`config.mk`:
```
export PLATFORM = asap7
export DESIGN_NAME = uart_tx_ctrl
export DESIGN_NICKNAME = d
export VERILOG_FILES = /design/src/rtl/uart_tx_ctrl.sv
export SDC_FILE = /design/constraint.sdc
export NUM_CORES = 1
export LEC_CHECK = 0
export CORE_AREA = 2 2 8.6 7.5
export CORNER = BC
export DETAILED_ROUTE_END_ITERATION = 10
export DIE_AREA = 0 0 10.6 9.5
export DONT_BUFFER_PORTS = 1
export GPL_TIMING_DRIVEN = 0
export PLACE_DENSITY = 0.69
export SLEW_MARGIN = 10
export SYNTH_ARGS = -nofsm -noshare
export SYNTH_HDL_FRONTEND = slang
export SYNTH_SLANG_ARGS = --single-unit
```
`constraint.sdc`:
```
# times in ps, capacitances in fF
create_clock -name clk -period 355 [get_ports clk]
set_input_delay 88.75 -clock clk [delete_from_list [all_inputs] [get_ports clk]]
set_output_delay 88.75 -clock clk [all_outputs]
set_load 3 [all_outputs]
```
`src/rtl/uart_tx_ctrl.sv`:
```
// UART transmitter: start bit, DATA_BITS data bits sent LSB first, then a stop period.
// Bit timing advances only on baud oversample ticks.
module uart_tx_ctrl #(
  parameter int DATA_BITS  = 8,
  parameter int OVERSAMPLE = 16,
  parameter int STOP_TICKS = 16
) (
  input  logic                 clk,
  input  logic                 rst,
  input  logic                 bau_tick_i,
  input  logic [DATA_BITS-1:0] tx_data_i,
  input  logic                 tx_valid_i,
  output logic                 tx_ready_o,
  output logic                 tx_o,
  output logic                 tx_busy_o,
  output logic                 tx_done_o
);

  localparam int CNT_MAX = (OVERSAMPLE > STOP_TICKS) ? OVERSAMPLE : STOP_TICKS;
  localparam int SW      = $clog2(CNT_MAX);
  localparam int NW      = $clog2(DATA_BITS);

  localparam logic [SW-1:0] OS_LAST   = SW'(OVERSAMPLE - 1);
  localparam logic [SW-1:0] STOP_LAST = SW'(STOP_TICKS - 1);
  localparam logic [NW-1:0] N_LAST    = NW'(DATA_BITS - 1);

  typedef enum logic [1:0] {
    S_IDLE,
    S_START,
    S_DATA,
    S_STOP
  } state_t;

  state_t               r_state, w_state_next;
  logic [SW-1:0]        r_s_cnt, w_s_cnt_next;
  logic [NW-1:0]        r_n_cnt, w_n_cnt_next;
  logic [DATA_BITS-1:0] r_shift, w_shift_next;
  logic                 r_tx, w_tx_next;
  logic                 r_done, w_done_next;

  always_ff @(posedge clk or posedge rst) begin
    if (rst) begin
      r_state <= S_IDLE;
      r_s_cnt <= '0;
      r_n_cnt <= '0;
      r_shift <= '0;
      r_tx    <= 1'b1;
      r_done  <= 1'b0;
    end else begin
      r_state <= w_state_next;
      r_s_cnt <= w_s_cnt_next;
      r_n_cnt <= w_n_cnt_next;
      r_shift <= w_shift_next;
      r_tx    <= w_tx_next;
      r_done  <= w_done_next;
    end
  end

  always_comb begin
    w_state_next = r_state;
    w_s_cnt_next = r_s_cnt;
    w_n_cnt_next = r_n_cnt;
    w_shift_next = r_shift;
    w_done_next  = 1'b0;

    case (r_state)
      S_IDLE: begin
        w_s_cnt_next = '0;
        w_n_cnt_next = '0;
        if (tx_valid_i) begin
          w_shift_next = tx_data_i;
          w_state_next = S_START;
        end
      end
      S_START: begin
        if (bau_tick_i) begin
          if (r_s_cnt == OS_LAST) begin
            w_state_next = S_DATA;
            w_s_cnt_next = '0;
            w_n_cnt_next = '0;
          end else begin
            w_s_cnt_next = r_s_cnt + 1'b1;
          end
        end
      end
      S_DATA: begin
        if (bau_tick_i) begin
          if (r_s_cnt == OS_LAST) begin
            w_shift_next = r_shift >> 1;
            w_s_cnt_next = '0;
            if (r_n_cnt == N_LAST) begin
              w_state_next = S_STOP;
            end else begin
              w_n_cnt_next = r_n_cnt + 1'b1;
            end
          end else begin
            w_s_cnt_next = r_s_cnt + 1'b1;
          end
        end
      end
      S_STOP: begin
        if (bau_tick_i) begin
          if (r_s_cnt == STOP_LAST) begin
            w_state_next = S_IDLE;
            w_s_cnt_next = '0;
            w_done_next  = 1'b1;
          end else begin
            w_s_cnt_next = r_s_cnt + 1'b1;
          end
        end
      end
      default: begin
        w_state_next = S_IDLE;
        w_s_cnt_next = '0;
        w_n_cnt_next = '0;
      end
    endcase
  end

  // The line is registered, so it is derived from the state being entered.
  always_comb begin
    w_tx_next = 1'b1;
    case (w_state_next)
      S_START: w_tx_next = 1'b0;
      S_DATA:  w_tx_next = w_shift_next[0];
      default: w_tx_next = 1'b1;
    endcase
  end

  assign tx_ready_o = (r_state == S_IDLE);
  assign tx_busy_o  = (r_state != S_IDLE);
  assign tx_o       = r_tx;
  assign tx_done_o  = r_done;

endmodule

```
== Yosys cells after proc, flatten, opt, wreduce, memory -nomap -nowiden ==
Index checks and enable logic that the tools add are counted.
Storage, ports and cells
  register bits: 19
  bits in latches: 0
  memory bits (writable): 0
  memory bits (read-only): 0
  input port bits: 12
  output and inout bits: 4
  logic and storage cells: 56
  memories kept: 0
Operators by class
  $add $sub $neg: 2
  multiply operators: 0
  div/mod/pow operators: 0
  order comparisons: 0
  equality and inequality tests: 14
  shift operators: 0
  muxes and demuxes: 26
  bitwise gates (word level): 0
  reductions and logical operators: 7
Operators by type and width (count)
  8-bit 2-to-1 mux: 3
  2-bit 2-to-1 mux: 8
  8-bit one-hot mux with 2 select lines: 1
  3-bit 2-to-1 mux: 5
  2-bit inequality test, second input constant: 6
  3-bit one-hot mux with 3 select lines: 1
  4-bit 2-to-1 mux: 2
  2-bit one-hot mux with 4 select lines: 1
  4-bit one-hot mux with 2 select lines: 1
  2-bit == test, second input constant: 3
  6-bit AND reduction: 1
  4-bit by 1-bit adder with 4-bit output, second input constant: 1
  2-bit by 1-bit == test with 1-bit output, second input constant: 2
  4-bit == test, second input constant: 1
  4-bit AND reduction: 1
  2-bit nonzero test: 2
  3-bit by 1-bit adder with 3-bit output, second input constant: 1
  3-bit == test, second input constant: 1
  1-bit 2-to-1 mux: 3
  3-bit nonzero test: 1
  3-bit OR reduction: 1
  2-bit zero test: 1
  2-bit by 1-bit inequality test with 1-bit output, second input constant: 1
  1-bit one-hot mux with 2 select lines: 1

== Longest topological paths before layout ==
Gate-level depths: netlist (run 1).
  depth after elaboration: 7
  gate-level depth with buffers: 6
  gate-level depth less buffers: 5

== Worst setup path after synthesis (run 1) ==
Ideal clock, no wire load.
  kind: input to register
  start point: input bau_tick_i
  end point: register r_tx, in the netlist tx_o
  library setup time: 15.2 ps
  arrival: 183.7 ps
  required time: 339.8 ps
  setup slack: 156.1 ps
  cell stages on the path: 5
  path buffers: 0
  cell sequence: INVx2 OR5x1 OA211x2 OR2x2 OAI21x1
On the way
  word-level cells in the longest chain between the ends: 4
  elaborated cells on any way between the ends: 9
  classes of those cells: eq/ne: 2; mux: 7
RTL lines
  start, declared: RTL line 10  | input logic bau_tick_i,
  2-bit 2-to-1 mux (on tied branches): RTL line 102, 76, 87
  2-bit one-hot mux with 4 select lines: RTL line 66  | case (r_state)
  2-bit == test / 2-bit by 1-bit == test with 1-bit output (equally long branches): RTL line 123  | case (w_state_next)
  1-bit one-hot mux with 2 select lines (*): RTL line 123
  named net w_tx_next: RTL line 38  | logic r_tx, w_tx_next;
  end signal, assigned: RTL line 54  | r_tx <= w_tx_next;
  end, declared: RTL line 38
Mark *: on every way through the listed nets, which the timed path passes. The rest lies on a longest branch. The select of a mux whose other input is x is not followed.
A chain may end at the register's enable or synchronous reset.

== Final worst setup path (run 1) ==
  start point: register r_state[1]
  end point: output tx_ready_o
On the way
  word-level cells in the longest chain between the ends: 1
RTL lines
  start, declared: RTL line 34  | state_t r_state, w_state_next;
  start signal, assigned: RTL line 50  | r_state <= w_state_next;
  2-bit zero test: RTL line 130  | assign tx_ready_o = (r_state == S_IDLE);
  end, declared: RTL line 13  | output logic tx_ready_o,
No other way between the ends.

==> results of run 1 <==
[sequential cells by signal (all words and copies together), names as in the netlist]
signal,count
tx_o,1
r_state,2
r_shift,8
r_s_cnt,4
r_n_cnt,3
tx_done_o,1
[worst paths after layout]
check,to,slack [ps]
hold / removal,r_shift[4],50
hold reg to reg,r_shift[4],50
setup reg to reg,r_shift[1],172
min in group asynchronous,r_shift[1],69
max in group asynchronous,tx_o,241
setup / recovery,tx_ready_o,121
[cells by family (layout without fill, tap and decap cells)]
family | count (synthesis) | in the layout | synth area share
AO/OA/AOI/OAI | 27 | 27 | 0.208
XOR/XNOR | 1 | 1 | 0.0109
buffers and inverters | 24 | 28 | 0.0800
flip-flops | 19 | 19 | 0.488
other | 1 | 19 | 0.00296
AND/OR/NAND/NOR | 32 | 32 | 0.210
[cells in the mapped netlist (3+ instances only)]
master       instances  area (um^2)
DFFASRHQNx1         19         7.20
NOR2x1               3        0.262
INVx1               19        0.831
NAND2x1              9        0.787
OAI21x1              3        0.350
AO21x2               6        0.612
AO32x1               8        0.933
OA211x2              4        0.467
AO21x1               3        0.262
AND3x1               8        0.700
[metrics by stage]
stage                     worst slack (ps)  power (mW)  area, um^2
after floorplan                        156       0.286        15.6
after global placement                 151       0.296        16.7
after detailed placement               150       0.301        16.7
after CTS                              118       0.339        17.0
after global routing                   113       0.350        17.0
final                                  121       0.337        17.0
[power by group through the flow]
stage               clock, mW  sequential [mW]  combinational, mW
global route           0.0426            0.149              0.159
finish                 0.0388            0.147              0.151
floorplan                   0            0.147              0.139
global placement            0            0.149              0.148
CTS                    0.0404            0.147              0.152
detailed placement          0            0.150              0.151
[cell type report]
type,count,share of cell area
Buffer,3,0.0138
Multi-Input combinational cell,60,0.374
Sequential cell,19,0.425
Inverter,21,0.0559
Tie cell,19,0.0490
Clock buffer,4,0.0172
Tap cell,38,0.0653
[critical path, cell delays in order (launching register included)]
cell,delay [ps]
DFFASRHQNx1,46
BUFx3,25
NAND2x2,21
INVx2,19
[per-layer routing]
layer | global-route usage | part of all wire | vias to the layer above
M2 | 0.0637 | 0.36 | 544
M3 | 0.0613 | 0.44 | 70
M4 | 0.0157 | 0.10 | 19
M7 | 0 | 0 | -
M1 | - | - | 378
M6 | 0 | 0 | 0
M5 | 0.0197 | 0.092 | 2
==> out/results.ini, run 1 <==
[run_status]
status=finished, final reports clean

[die]
fp.dieH_um=9.50
dieArea_um2=101
start_util=0.441
core_area_um2=33.5
fp-row-count=19
io_pins=16
die_w_um=10.6

[drt]
via_count=1013
drtPass1Iterations=2
route.m3.wl_um=116
drc_errors=0
m2_length_um=93
dr.first_iter.drc_count=32
wl_per_cell_um=1.59
drt-total-wl_um=261
via_per_inst=6.18
dr_wl_m4_um=26
drtAntennaViolNets=0

[clock_network]
insertion_delay_ps=33
post-cts-setup-buffers=0
cts_buffers=3
cts_sinks=19
cts.clk_slew.worst_paths_ps=23
cts_tree=built
cts_hold_buf=0
cts_resized=0
clockBufferDepth=2
cts-htree-levels=1
root_buffer=BUFx2

[finish]
fillerInstances=191
diodes=0
ff_latch_area_um2=7.20
drive_gt1_frac=0.230
final_cell_count_no_fill=164
syn_to_final_growth_pct=14.8
nets=139
final_cell_mix=INVx1, DFFASRHQNx1, TIEHIx1, NAND2x1
multi_input_area_um2=6.34
fin_util=0.506

[pwr]
power_frac_clock=0.115
p_switching_mw=0.127
power_frac_comb=0.449
power_frac_seq=0.436
peakVddDrop_mv=3.43
leakage_nw=8.06
p_int_mw=0.210
p_per_area_nw_per_um2=19900
netSwitchingFraction=0.376

[run]
cap_violations=0

[global_routing]
grt-ovfl-total=0
grt_max_degree=20
grt_use_total=0.0325
grt_pass1_vias=982
grt_pass1_wl_um=428

[placed_design]
dp_cells=160
io_buffers=0
routabilityCongestion=0.489
dp_hpwl_um=202

[hold_path]
hp-class=flip-flop to flip-flop
hp-start=r_shift[4]
hold_depth=2

[sta]
fmax_ghz=4.27
hold_ws_ps=49.6
rsz0062_at_grt=false
max_slew.worst_pin.slew_ps=119
tns_ps=0
maxSlewViolCount=0
slew_headroom=0.629
finalHoldViolCount=0
timing.final.crit_period_ps=234
setup_viol=0
clock_skew_ps=2.15
fin_crit_sh=0.660

[synthesis]
async_flop_share=1.00
yosysSeqAreaShare=0.488
syn_area_um2=14.8
synth_cells=104
synth_seq_cells=19
ys_types=26
yosys_warnings=1
synthFlopType=DFFASRHQNx1
avgSynthCellArea_um2=0.142

[critical_path]
r2r_cells=5
r2r-start=r_s_cnt[0]
end_kind=output pin
crit_arrival_ps=145
crit_start=r_state[1]
path_class=flip-flop to output pin
cp_max_fo=10
required_ps=266
startpoint_type=flip-flop

(Power assumes the default switching activity.)
==> run 2: changes to the inputs <==
Settings changed: ABC_AREA set to 1, CORE_AREA 2 2 8.6 7.5 to 2 2 9 7.8, DIE_AREA 0 0 10.6 9.5 to 0 0 11 9.8, PLACE_DENSITY 0.69 to 0.72.
Clock period 355 ps to 195 ps, I/O delays scaled along.
==> out/results.ini, run 2 <==
[run_status]
status=finished, final reports clean

[drt]
via_per_inst=5.55  ; -10%
dr.first_iter.drc_count=22  ; -31%
drtAntennaViolNets=0  ; unchanged
drc_errors=0  ; unchanged
via_count=1011  ; -0.20%
drtPass1Iterations=2  ; unchanged
wl_per_cell_um=1.49  ; -6.4%
drt-total-wl_um=271  ; +3.8%

[sta]
rsz0062_at_grt=false
worst_slack_ps=7.67  ; -113 ps
fmax_ghz=5.34
maxSlewViolCount=0  ; unchanged
setup_viol=0  ; unchanged
slew_headroom=0.614  ; -0.0143
clock_skew_ps=3.16  ; +1.00 ps
max_slew.worst_pin.slew_ps=123  ; +4.57 ps
finalHoldViolCount=0  ; unchanged
fin_crit_sh=0.961
timing.final.crit_period_ps=187
tns_ps=0  ; unchanged

[critical_path]
required_ps=146  ; -120 ps
path_class=flip-flop to output pin
end_kind=output pin
crit_arrival_ps=139  ; -7 ps
startpoint_type=flip-flop
cp_max_fo=7  ; -3

[clock_network]
cts-htree-levels=1  ; unchanged
cts_resized=0  ; unchanged
clockBufferDepth=2  ; unchanged
cts_hold_buf=0  ; unchanged
root_buffer=BUFx2
cts_sinks=19  ; unchanged
cts_buffers=3  ; unchanged
post-cts-setup-buffers=0  ; unchanged
insertion_delay_ps=34  ; +2 ps
cts_tree=built
cts.clk_slew.worst_paths_ps=26  ; +3 ps

[synthesis]
synth_simple_gate_area_frac=0.237  ; +0.0268
synth.area.top_cells=DFFASRHQNx1, OAI21x1, NAND2x1
synthFlopType=DFFASRHQNx1
ys_types=24  ; -7.7%
synth_compound_area_frac=0.232  ; +0.0236
avgSynthCellArea_um2=0.141  ; -0.76%
synth-xor-area-share=0.00948  ; -0.00138
yosysMostFrequentCell=DFFASRHQNx1
synth_cells=120  ; +15%
yosysSeqAreaShare=0.426  ; -0.0618
async_flop_share=1.00  ; unchanged
syn_area_um2=16.9  ; +15%
synth_seq_cells=19  ; unchanged
synth_comb_area_leader=simple AND/OR/NAND/NOR gates
synth_common_cells=DFFASRHQNx1, INVx1, NAND2x1, NOR2x1, OAI21x1
yosys_warnings=1  ; unchanged
synth_top_area_frac=0.426  ; -0.0618
synth_largest_area_cell=DFFASRHQNx1
synth_fa_ha_area_frac=0  ; unchanged

[placed_design]
place_ws_ps=14.2  ; -135 ps
io_buffers=0  ; unchanged
dp_hpwl_um=223  ; +11%
routabilityCongestion=0.473  ; -3.2%

[finish]
regMostFlops=r_shift
largest_reg_flops=8  ; unchanged
top_regs=r_shift: 8 flops, r_s_cnt: 4 flops, r_n_cnt: 3 flops
drive_gt1_frac=0.246  ; +0.0163
fillerInstances=203  ; +6.3%
final_cell_mix=DFFASRHQNx1, TIEHIx1, INVx1, NOR2x1, NAND2x1
diodes=0  ; unchanged
syn_to_final_growth_pct=14.2
nets=155  ; +12%

[run]
cap_violations=0  ; unchanged

[die]
die_w_um=11  ; +3.8%
dieArea_um2=108  ; +7.1%
fp-row-count=20  ; +1
io_pins=16  ; unchanged
core_area_um2=37.3  ; +11%
start_util=0.453  ; +0.0125
fp.dieH_um=9.80  ; +3.2%

[hold_path]
hp-class=input port to flip-flop

[pwr]
leakage_nw=9.64  ; +20%
p_per_area_nw_per_um2=35800  ; +80%
peakVddDrop_mv=8.31  ; +140%

[global_routing]
grt-ovfl-total=0  ; unchanged
grt_max_degree=20  ; unchanged
grt_pass1_vias=1002  ; +2.0%
grt_pass1_wl_um=478  ; +12%
grt_use_total=0.0337  ; +0.00116

==> run 2: logic make-up (layout without fill, tap and decap cells) <==
family	after synthesis	after routing
AOI/OAI and AO/OA	35	35
xor gates and xnor gates	1	1
other	1	19
and+or+nand+nor	39	39
buffers and inverters	25	29
DFF	19	19
==> run 2: final timing paths <==
| path | start | to | slack, ps | cells past startpoint |
|---|---|---|---|---|
| min in group asynchronous | rst | r_n_cnt[0] | 28 | 1 |
| max | r_state[0] | tx_busy_o | 8 | 3 |
| min | tx_data_i[7] | r_shift[7] | 14 | 1 |
| max in group asynchronous | rst | tx_o | 120 | 1 |
| min reg2reg | r_shift[6] | r_shift[6] | 38 | 1 |
| max reg2reg | r_s_cnt[0] | r_shift[7] | 11 | 7 |
==> run 2: metrics by stage <==
stage / std cells / power [mW] / hold WS, ps / util / area, um^2
2_1_floorplan: 138 / 0.569 / 36.2 / - / 17.7
3_3_place_gp: 178 / 0.588 / 37.2 / 0.505 / 18.9
3_5_place_dp: 178 / 0.597 / 37.5 / 0.505 / 18.9
4_1_cts: 182 / 0.697 / 14.1 / 0.518 / 19.3
5_1_grt: 182 / 0.720 / 12.2 / 0.518 / 19.3
6_report: 182 / 0.692 / 14.5 / 0.518 / 19.3
==> run 2: cell type report <==
cell class / count / area, um^2 / share of cell area
multi-input combinational: 75 / 8.09 / 0.419
sequential: 19 / 7.20 / 0.373
tap: 40 / 1.17 / 0.0604
inverter: 22 / 1.14 / 0.0589
tie: 19 / 0.831 / 0.0430
clock buffer: 4 / 0.452 / 0.0234
buffer: 3 / 0.437 / 0.0226
==> run 2: metal layers <==
metal  share of wire  track usage  wire [um]
M2              0.40       0.0751        108
M4             0.052       0.0125         14
M3              0.48       0.0599        130
M6                 0            0          0
M7                 0            0          0
M5             0.063       0.0181         17
==> run 2: critical path, stage by stage, from the launching register on <==
cell         delay, ps
DFFASRHQNx1         45
BUFx6f              20
AND2x4              22
INVx2               15
==> run 2: report_power, final <==
part | switching, mW | total (mW) | internal [mW]
logic | 0.184 | 0.305 | 0.121
registers | 0.0525 | 0.283 | 0.231
clock network | 0.0476 | 0.103 | 0.0555
==> run 3: changes to the inputs <==
Settings changed: CORE_AREA 2 2 9 7.8 to 2 2 8.3 7.3, DIE_AREA 0 0 11 9.8 to 0 0 10.3 9.3, PLACE_DENSITY 0.72 to 0.83.
==> out/results.ini, run 3 (same netlist as run 2, synthesis figures left out) <==
[die]
start_util=0.531  ; +0.0778
dieArea_um2=95.8  ; -11%
core_area_um2=31.9  ; -15%
fp-row-count=19  ; -5.0%
fp.dieH_um=9.30  ; -5.1%
die_w_um=10.3  ; -6.4%
io_pins=16  ; unchanged

[global_routing]
grt_use_total=0.0355  ; +0.00188
grt_pass1_wl_um=454  ; -5.0%
grt-ovfl-total=0  ; unchanged
grt_pass1_vias=1032  ; +3.0%
grt_max_degree=20  ; unchanged

[clock_network]
cts_buffers=3  ; unchanged
cts.clk_slew.worst_paths_ps=24  ; -2 ps
insertion_delay_ps=34  ; about the same
cts_resized=0  ; unchanged
post-cts-setup-buffers=0  ; unchanged
cts_tree=built
cts-htree-levels=1  ; unchanged
cts_sinks=19  ; unchanged
cts_hold_buf=0  ; unchanged
clockBufferDepth=2  ; unchanged
root_buffer=BUFx2

[finish]
multi_input_area_um2=8.09  ; unchanged
ff_latch_area_um2=7.20  ; unchanged
drive_gt1_frac=0.246  ; unchanged
nets=155  ; unchanged
diodes=0  ; unchanged
largest_reg_flops=8  ; unchanged
syn_to_final_growth_pct=12.9
regMostFlops=r_shift
final_cell_mix=DFFASRHQNx1, TIEHIx1, INVx1, NOR2x1, NAND2x1
top_regs=r_shift: 8 flops, r_s_cnt: 4 flops, r_n_cnt: 3 flops
fillerInstances=182  ; -10%

[critical_path]
slowest_delay_ps=45  ; about the same
r2r_cells=7  ; unchanged
required_ps=146  ; about the same
r2r-start=r_s_cnt[0]
cp_max_fo=7  ; unchanged
cp_slowest_cell=DFFASRHQNx1
crit_family=flip-flops
path_cells=BUFx6f -> AND2x4 -> INVx2
end_kind=output pin
path_depth=3  ; unchanged
crit_arrival_ps=142  ; +3 ps
path_class=flip-flop to output pin
path_buf_inv=2  ; unchanged
startpoint_type=flip-flop
crit_start=r_state[0]

[pwr]
leakage_nw=9.46  ; -1.9%
p_per_area_nw_per_um2=34700  ; -3.2%
peakVddDrop_mv=6.10  ; -27%

[placed_design]
dp_hpwl_um=213  ; -4.8%
io_buffers=0  ; unchanged
routabilityCongestion=0.492  ; +4.0%

[sta]
setup_viol=0  ; unchanged
maxSlewViolCount=0  ; unchanged
slew_headroom=0.626  ; +0.0122
hold_ws_ps=15.8  ; +1.38 ps
finalHoldViolCount=0  ; unchanged
fmax_ghz=5.25  ; -1.7%
fin_crit_sh=0.977  ; +0.0168
tns_ps=0  ; unchanged
max_slew.worst_pin.slew_ps=120  ; -3.90 ps
timing.final.crit_period_ps=191  ; +3.27 ps
clock_skew_ps=2.53  ; -0.631 ps
rsz0062_at_grt=false

[hold_path]
hp-class=input port to flip-flop
hold_depth=1  ; unchanged
hp-start=tx_data_i[7]

[run_status]
status=finished, final reports clean

[drt]
dr.first_iter.drc_count=5  ; -77%
drtPass1Iterations=3  ; +1
drt-total-wl_um=258  ; -4.8%
drtAntennaViolNets=0  ; unchanged
drc_errors=0  ; unchanged
wl_per_cell_um=1.43  ; -3.7%
via_per_inst=5.74  ; +3.4%
via_count=1034  ; +2.3%

[run]
cap_violations=0  ; unchanged

==> run 3: cell count changes in the layout (fill, tap and decap cells not counted) <==
cell,delta
BUFx2,+1
BUFx12,-1
==> run 3: final timing paths <==
check | to | slack, ps
hold reg to reg | r_shift[6] | 38
setup reg to reg | r_shift[7] | 11
hold / removal | r_shift[7] | 16
max in group asynchronous | tx_o | 119
min in group asynchronous | r_n_cnt[0] | 27
setup / recovery | tx_busy_o | 4
==> run 3: layer usage <==
metal  wire length, um  track usage
M3                 125       0.0672
M5                  19       0.0207
M6                   0            0
M4                  21       0.0152
M2                  91       0.0718
M7                   0            0
==> run 3: layout make-up <==
type / instances / share of cell area
buffer: 3 / 0.0229
clock buffer: 4 / 0.0153
sequential: 19 / 0.377
tie: 19 / 0.0435
tap: 38 / 0.0580
inverter: 22 / 0.0595
multi-input combinational: 75 / 0.424
==> run 3: power by group <==
group          switching, mW  internal (mW)  leakage [nW]
clock network         0.0448         0.0275         0.174
registers             0.0517          0.231          2.18
logic                  0.186          0.121          7.10
==> run 3: through the flow <==
| step | total power [mW] | cells | utilization | cell area, um^2 | setup slack [ps] |
|---|---|---|---|---|---|
| 6_report | 0.662 | 180 | 0.600 | 19.1 | 4.40 |
| 3_5_place_dp | 0.596 | 176 | 0.590 | 18.8 | 16.1 |
| 2_1_floorplan | 0.569 | 138 | - | 17.7 | 26.6 |
| 4_1_cts | 0.665 | 180 | 0.600 | 19.1 | 5.84 |
| 3_3_place_gp | 0.587 | 176 | 0.590 | 18.8 | 16.9 |
| 5_1_grt | 0.689 | 180 | 0.600 | 19.1 | 0.748 |
